<file path="config.mk">
export PLATFORM = ihp-sg13g2
export DESIGN_NAME = vram_fetch_server
export DESIGN_NICKNAME = d
export VERILOG_FILES = /design/src/rtl/vram_fetch_server.sv
export SDC_FILE = /design/constraint.sdc
export NUM_CORES = 1
export LEC_CHECK = 0
export ABC_AREA = 1
export BUFFER_PORTS_ARGS = -buffer_cell sg13g2_buf_2
export CELL_PAD_IN_SITES_DETAIL_PLACEMENT = 0
export CELL_PAD_IN_SITES_GLOBAL_PLACEMENT = 2
export CORE_ASPECT_RATIO = 0.75
export CORE_UTILIZATION = 35
export CTS_BUF_LIST = sg13g2_buf_4 sg13g2_buf_8
export CTS_CLUSTER_SIZE = 4
export DETAILED_ROUTE_END_ITERATION = 12
export PLACE_DENSITY_LB_ADDON = 0.1
export SLEW_MARGIN = 0
export SYNTH_ARGS = -nofsm -noshare
export SYNTH_HDL_FRONTEND = slang
export SYNTH_SLANG_ARGS = --single-unit
export TNS_END_PERCENT = 30
</file>
<file path="constraint.sdc">
create_clock -name clk_sys -period 4.1 [get_ports clk_sys]
set_input_delay 0.205 -clock clk_sys [delete_from_list [all_inputs] [get_ports clk_sys]]
set_output_delay 0.205 -clock clk_sys [all_outputs]
set_load 0.01 [all_outputs]
</file>
<file path="src/rtl/vram_fetch_server.sv">
// vram_fetch_server
// Memory-side responder for the video controller's VRAM fetch port. On each
// fetch_stb it reads two 16-bit values, each at an arbitrary byte address,
// from word-wide memory through a single-outstanding req/ack handshake. It
// then commits both values to vram_dout1/vram_dout2 atomically. Odd byte
// addresses are split into two word reads. A ce_24m-driven budget flags late
// fetches. A fetch that is aborted by a new strobe is also flagged.
//
// Ports
//   clk_sys      in   master clock
//   reset        in   asynchronous active-high reset
//   ce_24m       in   24 MHz clock enable, ticks the fetch budget
//   fetch_stb    in   one-cycle strobe: latch vram_addr1/2, start a fetch
//   vram_addr1   in   [18:0] byte address of first value
//   vram_addr2   in   [18:0] byte address of second value
//   vram_dout1   out  [15:0] {mem[addr1+1], mem[addr1]}
//   vram_dout2   out  [15:0] {mem[addr2+1], mem[addr2]}
//   busy         out  fetch in progress (including orphan drain)
//   underrun     out  one-cycle pulse: budget expired or fetch aborted
//   mem_rd       out  word read request
//   mem_addr     out  [17:0] word address
//   mem_ack      in   one-cycle pulse: mem_din valid, request retired
//   mem_din      in   [15:0] read word, [7:0] = even byte

module vram_fetch_server #(
    parameter int unsigned FETCH_BUDGET = 16
) (
    input  logic        clk_sys,
    input  logic        reset,
    input  logic        ce_24m,
    input  logic        fetch_stb,
    input  logic [18:0] vram_addr1,
    input  logic [18:0] vram_addr2,
    output logic [15:0] vram_dout1,
    output logic [15:0] vram_dout2,
    output logic        busy,
    output logic        underrun,
    output logic        mem_rd,
    output logic [17:0] mem_addr,
    input  logic        mem_ack,
    input  logic [15:0] mem_din
);

    localparam int unsigned BW = (FETCH_BUDGET < 1) ? 1 : $clog2(FETCH_BUDGET + 1);

    typedef enum logic [2:0] {
        IDLE,
        RD1A,
        RD1B,
        RD2A,
        RD2B,
        COMMIT,
        DRAIN
    } state_t;

    state_t      state_q, state_d;
    logic [18:0] addr1_q, addr1_d;
    logic [18:0] addr2_q, addr2_d;
    logic [15:0] res1_q, res1_d;
    logic [15:0] res2_q, res2_d;
    logic [15:0] dout1_q, dout1_d;
    logic [15:0] dout2_q, dout2_d;
    logic        busy_q, busy_d;
    logic        underrun_q, underrun_d;
    logic        ur_done_q, ur_done_d;
    logic        mem_rd_q, mem_rd_d;
    logic [17:0] mem_addr_q, mem_addr_d;
    logic [BW-1:0] budget_q, budget_d;

    logic ack_ok;
    assign ack_ok = mem_rd_q & mem_ack;

    always_comb begin
        state_d    = state_q;
        addr1_d    = addr1_q;
        addr2_d    = addr2_q;
        res1_d     = res1_q;
        res2_d     = res2_q;
        dout1_d    = dout1_q;
        dout2_d    = dout2_q;
        mem_rd_d   = mem_rd_q;
        mem_addr_d = mem_addr_q;
        underrun_d = 1'b0;
        ur_done_d  = ur_done_q;
        budget_d   = budget_q;

        if (busy_q && ce_24m && (budget_q != '0)) begin
            budget_d = budget_q - 1'b1;
        end

        // Budget expiry is reported once per fetch; a fetch already in
        // COMMIT is complete and cannot underrun.
        if (busy_q && !ur_done_q && (state_q != COMMIT) && (budget_d == '0)) begin
            underrun_d = 1'b1;
            ur_done_d  = 1'b1;
        end

        // Each read state raises mem_rd one cycle after entry, then holds
        // request and address until the ack retires it.
        case (state_q)
            RD1A: begin
                if (!mem_rd_q) begin
                    mem_rd_d   = 1'b1;
                    mem_addr_d = addr1_q[18:1];
                end else if (mem_ack) begin
                    mem_rd_d = 1'b0;
                    res1_d   = mem_din;
                    state_d  = addr1_q[0] ? RD1B : RD2A;
                end
            end
            RD1B: begin
                if (!mem_rd_q) begin
                    mem_rd_d   = 1'b1;
                    mem_addr_d = addr1_q[18:1] + 18'd1;
                end else if (mem_ack) begin
                    mem_rd_d = 1'b0;
                    res1_d   = {mem_din[7:0], res1_q[15:8]};
                    state_d  = RD2A;
                end
            end
            RD2A: begin
                if (!mem_rd_q) begin
                    mem_rd_d   = 1'b1;
                    mem_addr_d = addr2_q[18:1];
                end else if (mem_ack) begin
                    mem_rd_d = 1'b0;
                    res2_d   = mem_din;
                    state_d  = addr2_q[0] ? RD2B : COMMIT;
                end
            end
            RD2B: begin
                if (!mem_rd_q) begin
                    mem_rd_d   = 1'b1;
                    mem_addr_d = addr2_q[18:1] + 18'd1;
                end else if (mem_ack) begin
                    mem_rd_d = 1'b0;
                    res2_d   = {mem_din[7:0], res2_q[15:8]};
                    state_d  = COMMIT;
                end
            end
            COMMIT: begin
                dout1_d = res1_q;
                dout2_d = res2_q;
                state_d = IDLE;
            end
            DRAIN: begin
                // Orphaned request from an aborted fetch: data is discarded.
                if (ack_ok) begin
                    mem_rd_d = 1'b0;
                    state_d  = RD1A;
                end
            end
            default: ;
        endcase

        // A new strobe overrides whatever the FSM decided this cycle. A
        // request still outstanding after this edge must be drained first.
        // An ack arriving now retires it, so the new fetch starts directly.
        if (fetch_stb) begin
            addr1_d   = vram_addr1;
            addr2_d   = vram_addr2;
            budget_d  = BW'(FETCH_BUDGET);
            ur_done_d = 1'b0;
            dout1_d   = dout1_q;
            dout2_d   = dout2_q;
            if (busy_q) begin
                underrun_d = 1'b1;
            end
            if (ack_ok || !mem_rd_q) begin
                mem_rd_d   = 1'b0;
                mem_addr_d = mem_addr_q;
                state_d    = RD1A;
            end else begin
                mem_rd_d   = 1'b1;
                mem_addr_d = mem_addr_q;
                state_d    = DRAIN;
            end
        end

        busy_d = (state_d != IDLE);
    end

    always_ff @(posedge clk_sys or posedge reset) begin
        if (reset) begin
            state_q    <= IDLE;
            addr1_q    <= '0;
            addr2_q    <= '0;
            res1_q     <= '0;
            res2_q     <= '0;
            dout1_q    <= '0;
            dout2_q    <= '0;
            busy_q     <= 1'b0;
            underrun_q <= 1'b0;
            ur_done_q  <= 1'b0;
            mem_rd_q   <= 1'b0;
            mem_addr_q <= '0;
            budget_q   <= '0;
        end else begin
            state_q    <= state_d;
            addr1_q    <= addr1_d;
            addr2_q    <= addr2_d;
            res1_q     <= res1_d;
            res2_q     <= res2_d;
            dout1_q    <= dout1_d;
            dout2_q    <= dout2_d;
            busy_q     <= busy_d;
            underrun_q <= underrun_d;
            ur_done_q  <= ur_done_d;
            mem_rd_q   <= mem_rd_d;
            mem_addr_q <= mem_addr_d;
            budget_q   <= budget_d;
        end
    end

    assign vram_dout1 = dout1_q;
    assign vram_dout2 = dout2_q;
    assign busy       = busy_q;
    assign underrun   = underrun_q;
    assign mem_rd     = mem_rd_q;
    assign mem_addr   = mem_addr_q;

endmodule

</file>
==> metrics, run 1 <==
area leader, netlist dfrbpq_1; commonest non-fill, non-tap cell in the layout nand2_1; Final Core Density 43.83%; pwr dens 352.8 nW/um^2; Worst VDD drop 4.295 mV; num rows 40; Syn Std Cell Area 11360 um^2; synthesis-stage register bit count 132; largest net degree at the start of global routing 17; Slew Limit Fails 0; RSZ-0062 raised after global routing no; DIE AREA 46420 um^2; # Taps 0; leakage 1.173 uW; # Max-Cap Violations 0; GRT Total Usage 7.301%; top layer in use Metal5; I/O Buffers 111; distinct cell type count after synthesis 24; worst hold path class input pin to flop; Worst Tran Pin Value 0.3623 ns; fraction of layout cells with a size suffix above 1 18.73%; Metal3 wire length 12.05 mm; Post-Synthesis Cells 703; Yosys warning total 1; Fill cells 1947; CP peak stage delay 0.25 ns; Final Hold Fails 0; final wirelength 24.97 mm; startpoint types flop; routability cong. 0.4805; pins over their fanout limit 1; clock slew at reported path FFs 0.03 ns; CTS Buffer Depth 3; cell family with most CP delay simple AND/OR/NAND/NOR gates; post-route antenna net violation count 0; vias in the first global route 5673; die height 191.0 um; CTS Root Cell buf_8; WL Metal2 12.53 mm; status finished with violations; fin crit share 62.24%; WP data arrival 2.73 ns; P&R area growth vs syn 20.97%; clk_skew 0.006517 ns; final worst slack 1.548 ns; initial antenna violation count 0; CTS sink cnt 132; Slew headroom 85.55%; Area contributors post-synth dfrbpq_1, nand2_1, o21ai_1; grt ovf 0; Final setup viols 0; post-layout minimum cycle time 2.552 ns; Resize count post-CTS 0; vias 5311; DRC Markers 0; Setup Fix Bufs, Post-CTS 0; register area 6467 um^2; Metal4 routed wirelength 374 um; critical path capture point type flop; CTS Buf Count 49; Avg Synthesized Cell Area 16.16 um^2; crit path cell chain inv_4, nor3_2, buf_1, buf_1, buf_1, o21ai_1, inv_1, nand4_1, nor3_2, nand4_1, nor3_2, nand3_1, nand2_1, nand3_1, a21oi_1; type of the worst setup path flop to flop; CORE AREA 31350 um^2; 1st-pass router iterations 4; CP max FO 8; Post-Route Setup TNS 0 ns; area of the multi-input gates 4024 um^2; TritonCTS clock tree done; dpl hpwl 19.29 mm; violated checks fanout limit; Synth Net Count 762; Vias per Instance 5.921; post-synth top area share 56.93%; FMAX 0.3918 GHz; CTS H-tree depth 5; slowest stage cell, crit path dfrbpq_1; crit path buf inv count 5; dpl ws 1.500 ns; initial drt markers 262; first-pass GRT wire length 38.46 mm; I/O Pins 112; clock insertion delay at the later pin of the skew report 0.31 ns; Die X 243.0 um; Antenna Cells 0; drt wl/cell 27.83 um; register area share after synthesis 56.93%; most frequent cells in the layout nand2_1, dfrbpq_1, o21ai_1; final-stage net count 954; hold buffer count at cts 0; Initial Utilization 36.23%; WP data required 4.28 ns; R2R setup slack 1.55 ns
## final cells by class
class	count	share of cell area (%)
inverters	101	4.067
clock inverters	4	0.1584
flip-flops and latches	132	47.06
repair buffers	181	11.02
multi-input cells	430	29.28
clock buffers	49	8.410
## registers in the layout, indices dropped and copies added (netlist names)
register / count
budget_q: 5
vram_dout2: 16
addr1_q: 19
mem_rd: 1
res2_q: 16
state_q: 3
vram_dout1: 16
underrun: 1
busy: 1
mem_addr: 18
res1_q: 16
ur_done_q: 1
addr2_q: 19
## worst reg2reg max path: stages (launching register included)
cell and delay, ns:
dfrbpq_1 0.25, inv_4 0.06, nor3_2 0.21, buf_1 0.22, buf_1 0.19, buf_1 0.19
o21ai_1 0.11, inv_1 0.04, nand4_1 0.24, nor3_2 0.17, nand4_1 0.24, nor3_2 0.17
nand3_1 0.13, nand2_1 0.06, nand3_1 0.08, a21oi_1 0.07
## power by group
part           internal, uW  switching (uW)
registers              2360             160
clock network           875             434
logic                   407             611
total                  3640            1200
## Yosys cell counts, drive strengths merged
library cell	n
nor2b	1
dfrbpq	132
nor4	1
inv	101
nand4	6
nand2	151
a22oi	18
a21o	1
a221oi	18
mux2	30
nand2b	2
a21oi	21
nor3	7
buf	40
nor2	30
o21ai	117
nand3	26
or2	1
## kinds of logic after synthesis
kind of cell | count (synthesis) | synth area share [%]
AO/OA/AOI/OAI | 175 | 15.15
buffers and inverters | 141 | 7.651
flip-flops | 132 | 56.93
multiplexers | 30 | 4.792
AND/OR/NAND/NOR | 225 | 15.48
## stage by stage
| stage | instance area, um^2 | hold slack (ns) | std cells | total power (uW) |
|---|---|---|---|---|
| floorplan | 11360 | 0.2738 | 703 | 3128 |
| global route | 13740 | 0.03038 | 897 | 5114 |
| detailed placement | 12560 | 0.2800 | 844 | 3567 |
| finish | 13740 | 0.05340 | 897 | 4848 |
| global placement | 12560 | 0.2789 | 844 | 3548 |
| CTS | 13740 | 0.03357 | 897 | 4889 |
## routing by layer
metal	global-route usage, %	vias to the layer above
Metal5	0	-
Metal2	16.55	2404
Metal4	0	2
Metal1	-	2832
Metal3	12.94	73
## path summary, 6_finish.rpt
path,startpoint,endpoint,cells after the start
worst max-delay path,state_q[2],mem_addr[17],15
worst min-delay path,fetch_stb,budget_q[2],2
worst max register to register,state_q[2],mem_addr[17],15
worst min register to register,vram_dout1[1],vram_dout1[1],2
max in group asynchronous,reset,mem_addr[9],6
min in group asynchronous,reset,vram_dout2[9],2
(Power assumes the default switching activity.)
==> run 2: changes to the inputs <==
- ABC_AREA: 1 -> 0
- clock period: 4.1 -> 2.3 ns (I/O delays scaled with it)
==> metrics, run 2 <==
clock slew at reported path FFs 0.03 ns (about the same); violated checks fanout limit (unchanged); Worst VDD drop 9.266 mV (was 4.295 mV); startpoint types flop (unchanged); fin crit share 81.18% (was 62.24%); Comb pwr share 23.2% (was 21.0%); hold buffer count at cts 31 (was 0); RSZ-0062 raised after global routing no (unchanged); commonest non-fill, non-tap cell in the layout mux2_1 (was nand2_1); synthesis-stage register bit count 132 (unchanged); Avg Synthesized Cell Area 20.21 um^2 (was 16.16 um^2); WP data arrival 2.05 ns (was 2.73 ns); CTS sink cnt 132 (unchanged); grt ovf 0 (unchanged); placed cell area 13200 um^2 (was 12560 um^2); routability cong. 0.4994 (was 0.4805); post-synth top area share 52.90% (was 56.93%); Setup Fix Bufs, Post-CTS 0 (unchanged); vias in the first global route 5655 (was 5673); largest family of logic cells by synthesized area multiplexers (was simple AND/OR/NAND/NOR gates); FMAX 0.5356 GHz (was 0.3918 GHz); critical path capture point type flop (unchanged); vias 5059 (was 5311); P&R area growth vs syn 22.56% (was 20.97%); worst hold path class input pin to flop (unchanged); clock insertion delay at the later pin of the skew report 0.31 ns (about the same); DRC Markers 0 (unchanged); distinct cell type count after synthesis 35 (was 24); 1st-pass router iterations 4 (unchanged); cell family with most CP delay simple AND/OR/NAND/NOR gates (unchanged); Slew headroom 75.99% (was 85.55%); dpl hpwl 21.21 mm (was 19.29 mm); Simple-Gate Fraction of Synth Area 11.09% (was 15.48%); Final Hold Fails 0 (unchanged); CORE AREA 34220 um^2 (was 31350 um^2); XOR/XNOR Fraction of Synth Area 2.256% (was 0%); internal power 6862 uW (was 3642 uW); Reg power frac 51.0% (was 52.0%); leakage 1.305 uW (was 1.173 uW); WP data required 2.48 ns (was 4.28 ns); status finished with violations (unchanged); Slew Limit Fails 0 (unchanged); Clock Power Share 25.8% (was 27.0%); most frequent cell after synthesis mux2_1 (was nand2_1); # Taps 0 (unchanged); initial drt markers 240 (was 262); leading cell types by count after synthesis mux2_1, dfrbpq_1, a21oi_1 (was nand2_1, dfrbpq_1, o21ai_1); most frequent cells in the layout mux2_1, dfrbpq_1, buf_2 (was nand2_1, dfrbpq_1, o21ai_1); multiplexer area fraction after synthesis 20.35% (was 4.792%); pins over their fanout limit 1 (unchanged); Area contributors post-synth dfrbpq_1, mux2_1, a21oi_1 (was dfrbpq_1, nand2_1, o21ai_1); largest net degree at the start of global routing 17 (unchanged); final wirelength 27.31 mm (was 24.97 mm); Post-synth top flop dfrbpq_1 (unchanged); CP max FO 8 (unchanged); final-stage net count 882 (was 954); crit path cell chain buf_2, nor2b_2, nand2_1, a21oi_1, buf_2, mux2_1 (was inv_4, nor3_2, buf_1, buf_1, buf_1, o21ai_1, inv_1, nand4_1, nor3_2, nand4_1, nor3_2, nand3_1, nand2_1, nand3_1, a21oi_1); Final setup viols 0 (unchanged); CP peak stage delay 0.44 ns (was 0.25 ns); # Max-Cap Violations 0 (unchanged); Synth Net Count 664 (was 762); drt wl/cell 33.10 um (was 27.83 um); CTS H-tree depth 5 (unchanged); register area share after synthesis 52.90% (was 56.93%); clk_skew 0.007825 ns (was 0.006517 ns); post-route antenna net violation count 0 (unchanged); DIE AREA 49370 um^2 (was 46420 um^2); post-synthesis compound-gate area fraction 8.130% (was 15.15%); Antenna Cells 0 (unchanged); area leader, netlist dfrbpq_1 (unchanged); TritonCTS clock tree done (unchanged); CTS Buffer Depth 3 (unchanged); initial antenna violation count 0 (unchanged); Post-Route Setup TNS 0 ns (unchanged); first-pass GRT wire length 41.05 mm (was 38.46 mm); GRT Total Usage 7.348% (was 7.301%); num rows 42 (was 40); slowest stage cell, crit path a21oi_1 (was dfrbpq_1); switch share 23.90% (was 24.85%); Worst Tran Pin Value 0.6019 ns (was 0.3623 ns); final design area excluding fillers 14980 um^2 (was 13740 um^2); die height 196.9 um (was 191.0 um); I/O Buffers 111 (unchanged); Fill cells 2035 (was 1947); CTS Root Cell buf_8 (unchanged); Post-Synthesis Cells 605 (was 703); I/O Pins 112 (unchanged); Net Sw Power 2155 uW (was 1205 uW); pwr dens 601.9 nW/um^2 (was 352.8 nW/um^2); Die X 250.8 um (was 243.0 um); Top cell by count, worst path buf_2; crit path buf inv count 2 (was 5); Vias per Instance 6.132 (was 5.921); CTS Buf Count 49 (unchanged); post-layout minimum cycle time 1.867 ns (was 2.552 ns); Yosys warning total 1 (unchanged); Initial Utilization 35.73% (was 36.23%); Syn Std Cell Area 12230 um^2 (was 11360 um^2); type of the worst setup path flop to flop (unchanged); Resize count post-CTS 0 (unchanged); fraction of layout cells with a size suffix above 1 21.94% (was 18.73%)
## run 2: cell types whose count changed after synthesis, moves of 18 or more
cell,change
buf_1,-18
mux2_1,+106
inv_1,-82
a21oi_1,+24
nand2_1,-110
o21ai_1,-77
## run 2: worst paths after layout
kind / cells after the start / startpoint / slack [ns] / endpoint
min in group asynchronous: 2 / reset / 0.09 / vram_dout2[2]
max reg2reg: 6 / state_q[2] / 0.43 / res2_q[8]
min: 2 / fetch_stb / 0.03 / budget_q[1]
max: 6 / state_q[2] / 0.43 / res2_q[8]
max in group asynchronous: 5 / reset / 1.49 / res1_q[8]
min reg2reg: 2 / mem_addr[0] / 0.28 / mem_addr[0]
## run 2: logic make-up (layout without fill, tap and decap cells)
| group | count (synthesis) | count (layout) |
|---|---|---|
| simple gates | 148 | 148 |
| mux | 137 | 137 |
| flops | 132 | 132 |
| compound gates | 103 | 103 |
| buf+inv | 66 | 286 |
| xor+xnor | 19 | 19 |
## run 2: layout make-up
cell class                 count  area [um^2]  share of cell area (%)
clock buffer                  49         1156                   7.714
clock inverter                 4        21.77                  0.1453
inverter                      17        96.16                  0.6418
multi-input combinational    407         5113                   34.12
sequential                   132         6467                   43.16
timing repair buffer         216         2130                   14.22
## run 2: metal layers
layer	part of all wire [%]	global-route usage (%)	vias to the layer above	wire (um)
Metal1	-	-	2687	-
Metal2	48	15.79	2330	13200
Metal3	51	13.71	39	13940
Metal4	0.59	0	3	160
Metal5	0.026	0	-	7
## run 2: through the flow
stage | hold WS, ns | total power, uW | util (%) | std cells | setup WS [ns]
2_1_floorplan | 0.2144 | 5911 | - | 605 | 0.8231
3_3_place_gp | 0.2733 | 6685 | 38.58 | 735 | 0.6252
3_5_place_dp | 0.2760 | 6698 | 38.58 | 735 | 0.5042
4_1_cts | 0.00007711 | 9080 | 43.50 | 819 | 0.4974
5_1_grt | 0.0007680 | 9444 | 43.79 | 825 | 0.2985
6_report | 0.02637 | 9018 | 43.79 | 825 | 0.4328
## run 2: power by group through the flow
stage,Sequential [uW],Combinational (uW),Clock (uW)
detailed placement,4640,2060,0
floorplan,4540,1370,0
global placement,4630,2050,0
finish,4600,2090,2330
global route,4690,2290,2470
CTS,4620,2110,2350
==> run 3: changes to the inputs <==
- clock period: 2.3 -> 1.65 ns (I/O delays scaled with it)
==> metrics, run 3 (synthesis results as in run 2) <==
Die X 250.8 um (unchanged); CP peak stage delay 0.27 ns (was 0.44 ns); placed cell area 13400 um^2 (was 13200 um^2); Slew Limit Fails 0 (unchanged); Slew headroom 84.43% (was 75.99%); TritonCTS clock tree done (unchanged); CTS H-tree depth 5 (unchanged); grt ovf 0 (unchanged); final-stage net count 906 (was 882); GRT Total Usage 7.492% (was 7.348%); # Taps 0 (unchanged); Initial Utilization 35.73% (unchanged); critical path capture point type flop (unchanged); drt wl/cell 32.56 um (was 33.10 um); Final setup viols 0 (unchanged); CTS Buf Count 49 (unchanged); DP Cell Count 757 (was 735); Final Hold Fails 0 (unchanged); WP data arrival 1.65 ns (was 2.05 ns); CTS Root Cell buf_8 (unchanged); leakage 1.293 uW (was 1.305 uW); final worst slack 0.1832 ns (was 0.4328 ns); final wirelength 27.65 mm (was 27.31 mm); CORE AREA 34220 um^2 (unchanged); # Max-Cap Violations 0 (unchanged); vias 5208 (was 5059); DRC Markers 0 (unchanged); dpl hpwl 21.47 mm (was 21.21 mm); cell family with most CP delay simple AND/OR/NAND/NOR gates (unchanged); Antenna Cells 0 (unchanged); switch share 23.96% (was 23.90%); P&R area growth vs syn 24.35% (was 22.56%); clock slew at reported path FFs 0.03 ns (about the same); crit path buf inv count 1 (was 2); num rows 42 (unchanged); internal power 9609 uW (was 6862 uW); violated checks fanout limit (unchanged); Vias per Instance 6.134 (was 6.132); clk_skew 0.006001 ns (was 0.007825 ns); DIE AREA 49370 um^2 (unchanged); routability cong. 0.5043 (was 0.4994); initial drt markers 208 (was 240); fin crit share 88.90% (was 81.18%); type of the worst setup path flop to flop (unchanged); slowest stage cell, crit path dfrbpq_1 (was a21oi_1); Reg power frac 50.6% (was 51.0%); FMAX 0.6817 GHz (was 0.5356 GHz); pins over their fanout limit 1 (unchanged); WP data required 1.83 ns (was 2.48 ns); post-layout minimum cycle time 1.467 ns (was 1.867 ns); most frequent cells in the layout mux2_1, dfrbpq_1, buf_2 (unchanged); worst hold path class input pin to flop (unchanged); I/O Buffers 111 (unchanged); Post-Route Setup TNS 0 ns (unchanged); Worst Tran Pin Value 0.3903 ns (was 0.6019 ns); final design area excluding fillers 15200 um^2 (was 14980 um^2); CP max FO 7 (was 8); fraction of layout cells with a size suffix above 1 22.26% (was 21.94%); RSZ-0062 raised after global routing no (unchanged); CTS sink cnt 132 (unchanged); first-pass GRT wire length 41.85 mm (was 41.05 mm); area of the multi-input gates 5113 um^2 (unchanged); pwr dens 831.4 nW/um^2 (was 601.9 nW/um^2); dpl ws 0.1445 ns (was 0.5042 ns); largest net degree at the start of global routing 17 (unchanged); commonest non-fill, non-tap cell in the layout mux2_1 (unchanged); Fill cells 2025 (was 2035); CTS Buffer Depth 3 (unchanged); I/O Pins 112 (unchanged); crit path cell chain nand4_1, buf_2, nor3_2, a22oi_1, nor4_2, xnor2_1, a21oi_1 (was buf_2, nor2b_2, nand2_1, a21oi_1, buf_2, mux2_1); Cell Count, Final, Fillers Out 849 (was 825); Comb pwr share 23.6% (was 23.2%); Worst VDD drop 10.45 mV (was 9.266 mV); initial antenna violation count 0 (unchanged); Net Sw Power 3029 uW (was 2155 uW); register area 6467 um^2 (unchanged); clock insertion delay at the later pin of the skew report 0.30 ns (was 0.31 ns); 1st-pass router iterations 4 (unchanged); post-route antenna net violation count 0 (unchanged); status finished with violations (unchanged); vias in the first global route 6001 (was 5655); Clock Power Share 25.8% (about the same); die height 196.9 um (unchanged); startpoint types flop (unchanged)
==> run 3: cell count changes in the layout (fill, tap and decap cells not counted) <==
cell,delta
buf_2,+4
buf_4,+3
buf_8,+1
buf_1,+16
==> run 3: tightest hold or removal path: cells and delay by family <==
kind	cells	cell delay, ns
compound gates	1	0.04
buf+inv	2	0.10
simple gates	1	0.07
==> run 3: worst paths after layout <==
| path | cells past startpoint | to | start | slack, ns |
|---|---|---|---|---|
| hold reg to reg | 2 | ur_done_q | ur_done_q | 0.28 |
| min in group asynchronous | 2 | vram_dout2[7] | reset | 0.06 |
| max in group asynchronous | 4 | addr2_q[18] | reset | 1.05 |
| setup reg to reg | 7 | mem_addr[17] | addr2_q[2] | 0.18 |
| hold / removal | 4 | mem_rd | mem_ack | 0.03 |
| setup / recovery | 7 | mem_addr[17] | addr2_q[2] | 0.18 |
==> run 3: layout make-up <==
type                       instances  share of cell area (%)
clock inverter                     4                  0.1432
multi-input combinational        407                   33.63
inverter                          17                  0.6325
sequential                       132                   42.53
timing repair buffer             240                   15.46
clock buffer                      49                   7.602
==> run 3: layer usage <==
layer   GRT usage (%)  up-vias  wire length [um]
Metal1              -     2738                 -
Metal3          14.61       48             14400
Metal2          15.32     2420             12970
Metal5              0        -                 7
Metal4              0        2               273
==> run 3: through the flow <==
step	utilization, %	hold slack, ns	power [uW]
global route	44.43	0.02455	13270
global placement	39.18	0.2566	9375
detailed placement	39.18	0.2601	9382
floorplan	-	0.1819	8240
CTS	44.38	0.01249	12750
finish	44.43	0.02866	12640
==> run 3: repair_timing <==
action,CTS,global route
endpoints found under the setup margin,0,1
endpoints found under the hold margin,37,0
hold buffers,37,0
setup buffers,0,2
resized for setup,0,0
==> run 3: power groups by stage <==
stage                     Sequential, uW  Combinational [uW]  Clock (uW)
after floorplan                     6330                1910           0
after global placement              6430                2940           0
after detailed placement            6450                2940           0
after CTS                           6420                3020        3300
after global routing                6510                3300        3460
final                               6390                2980        3260
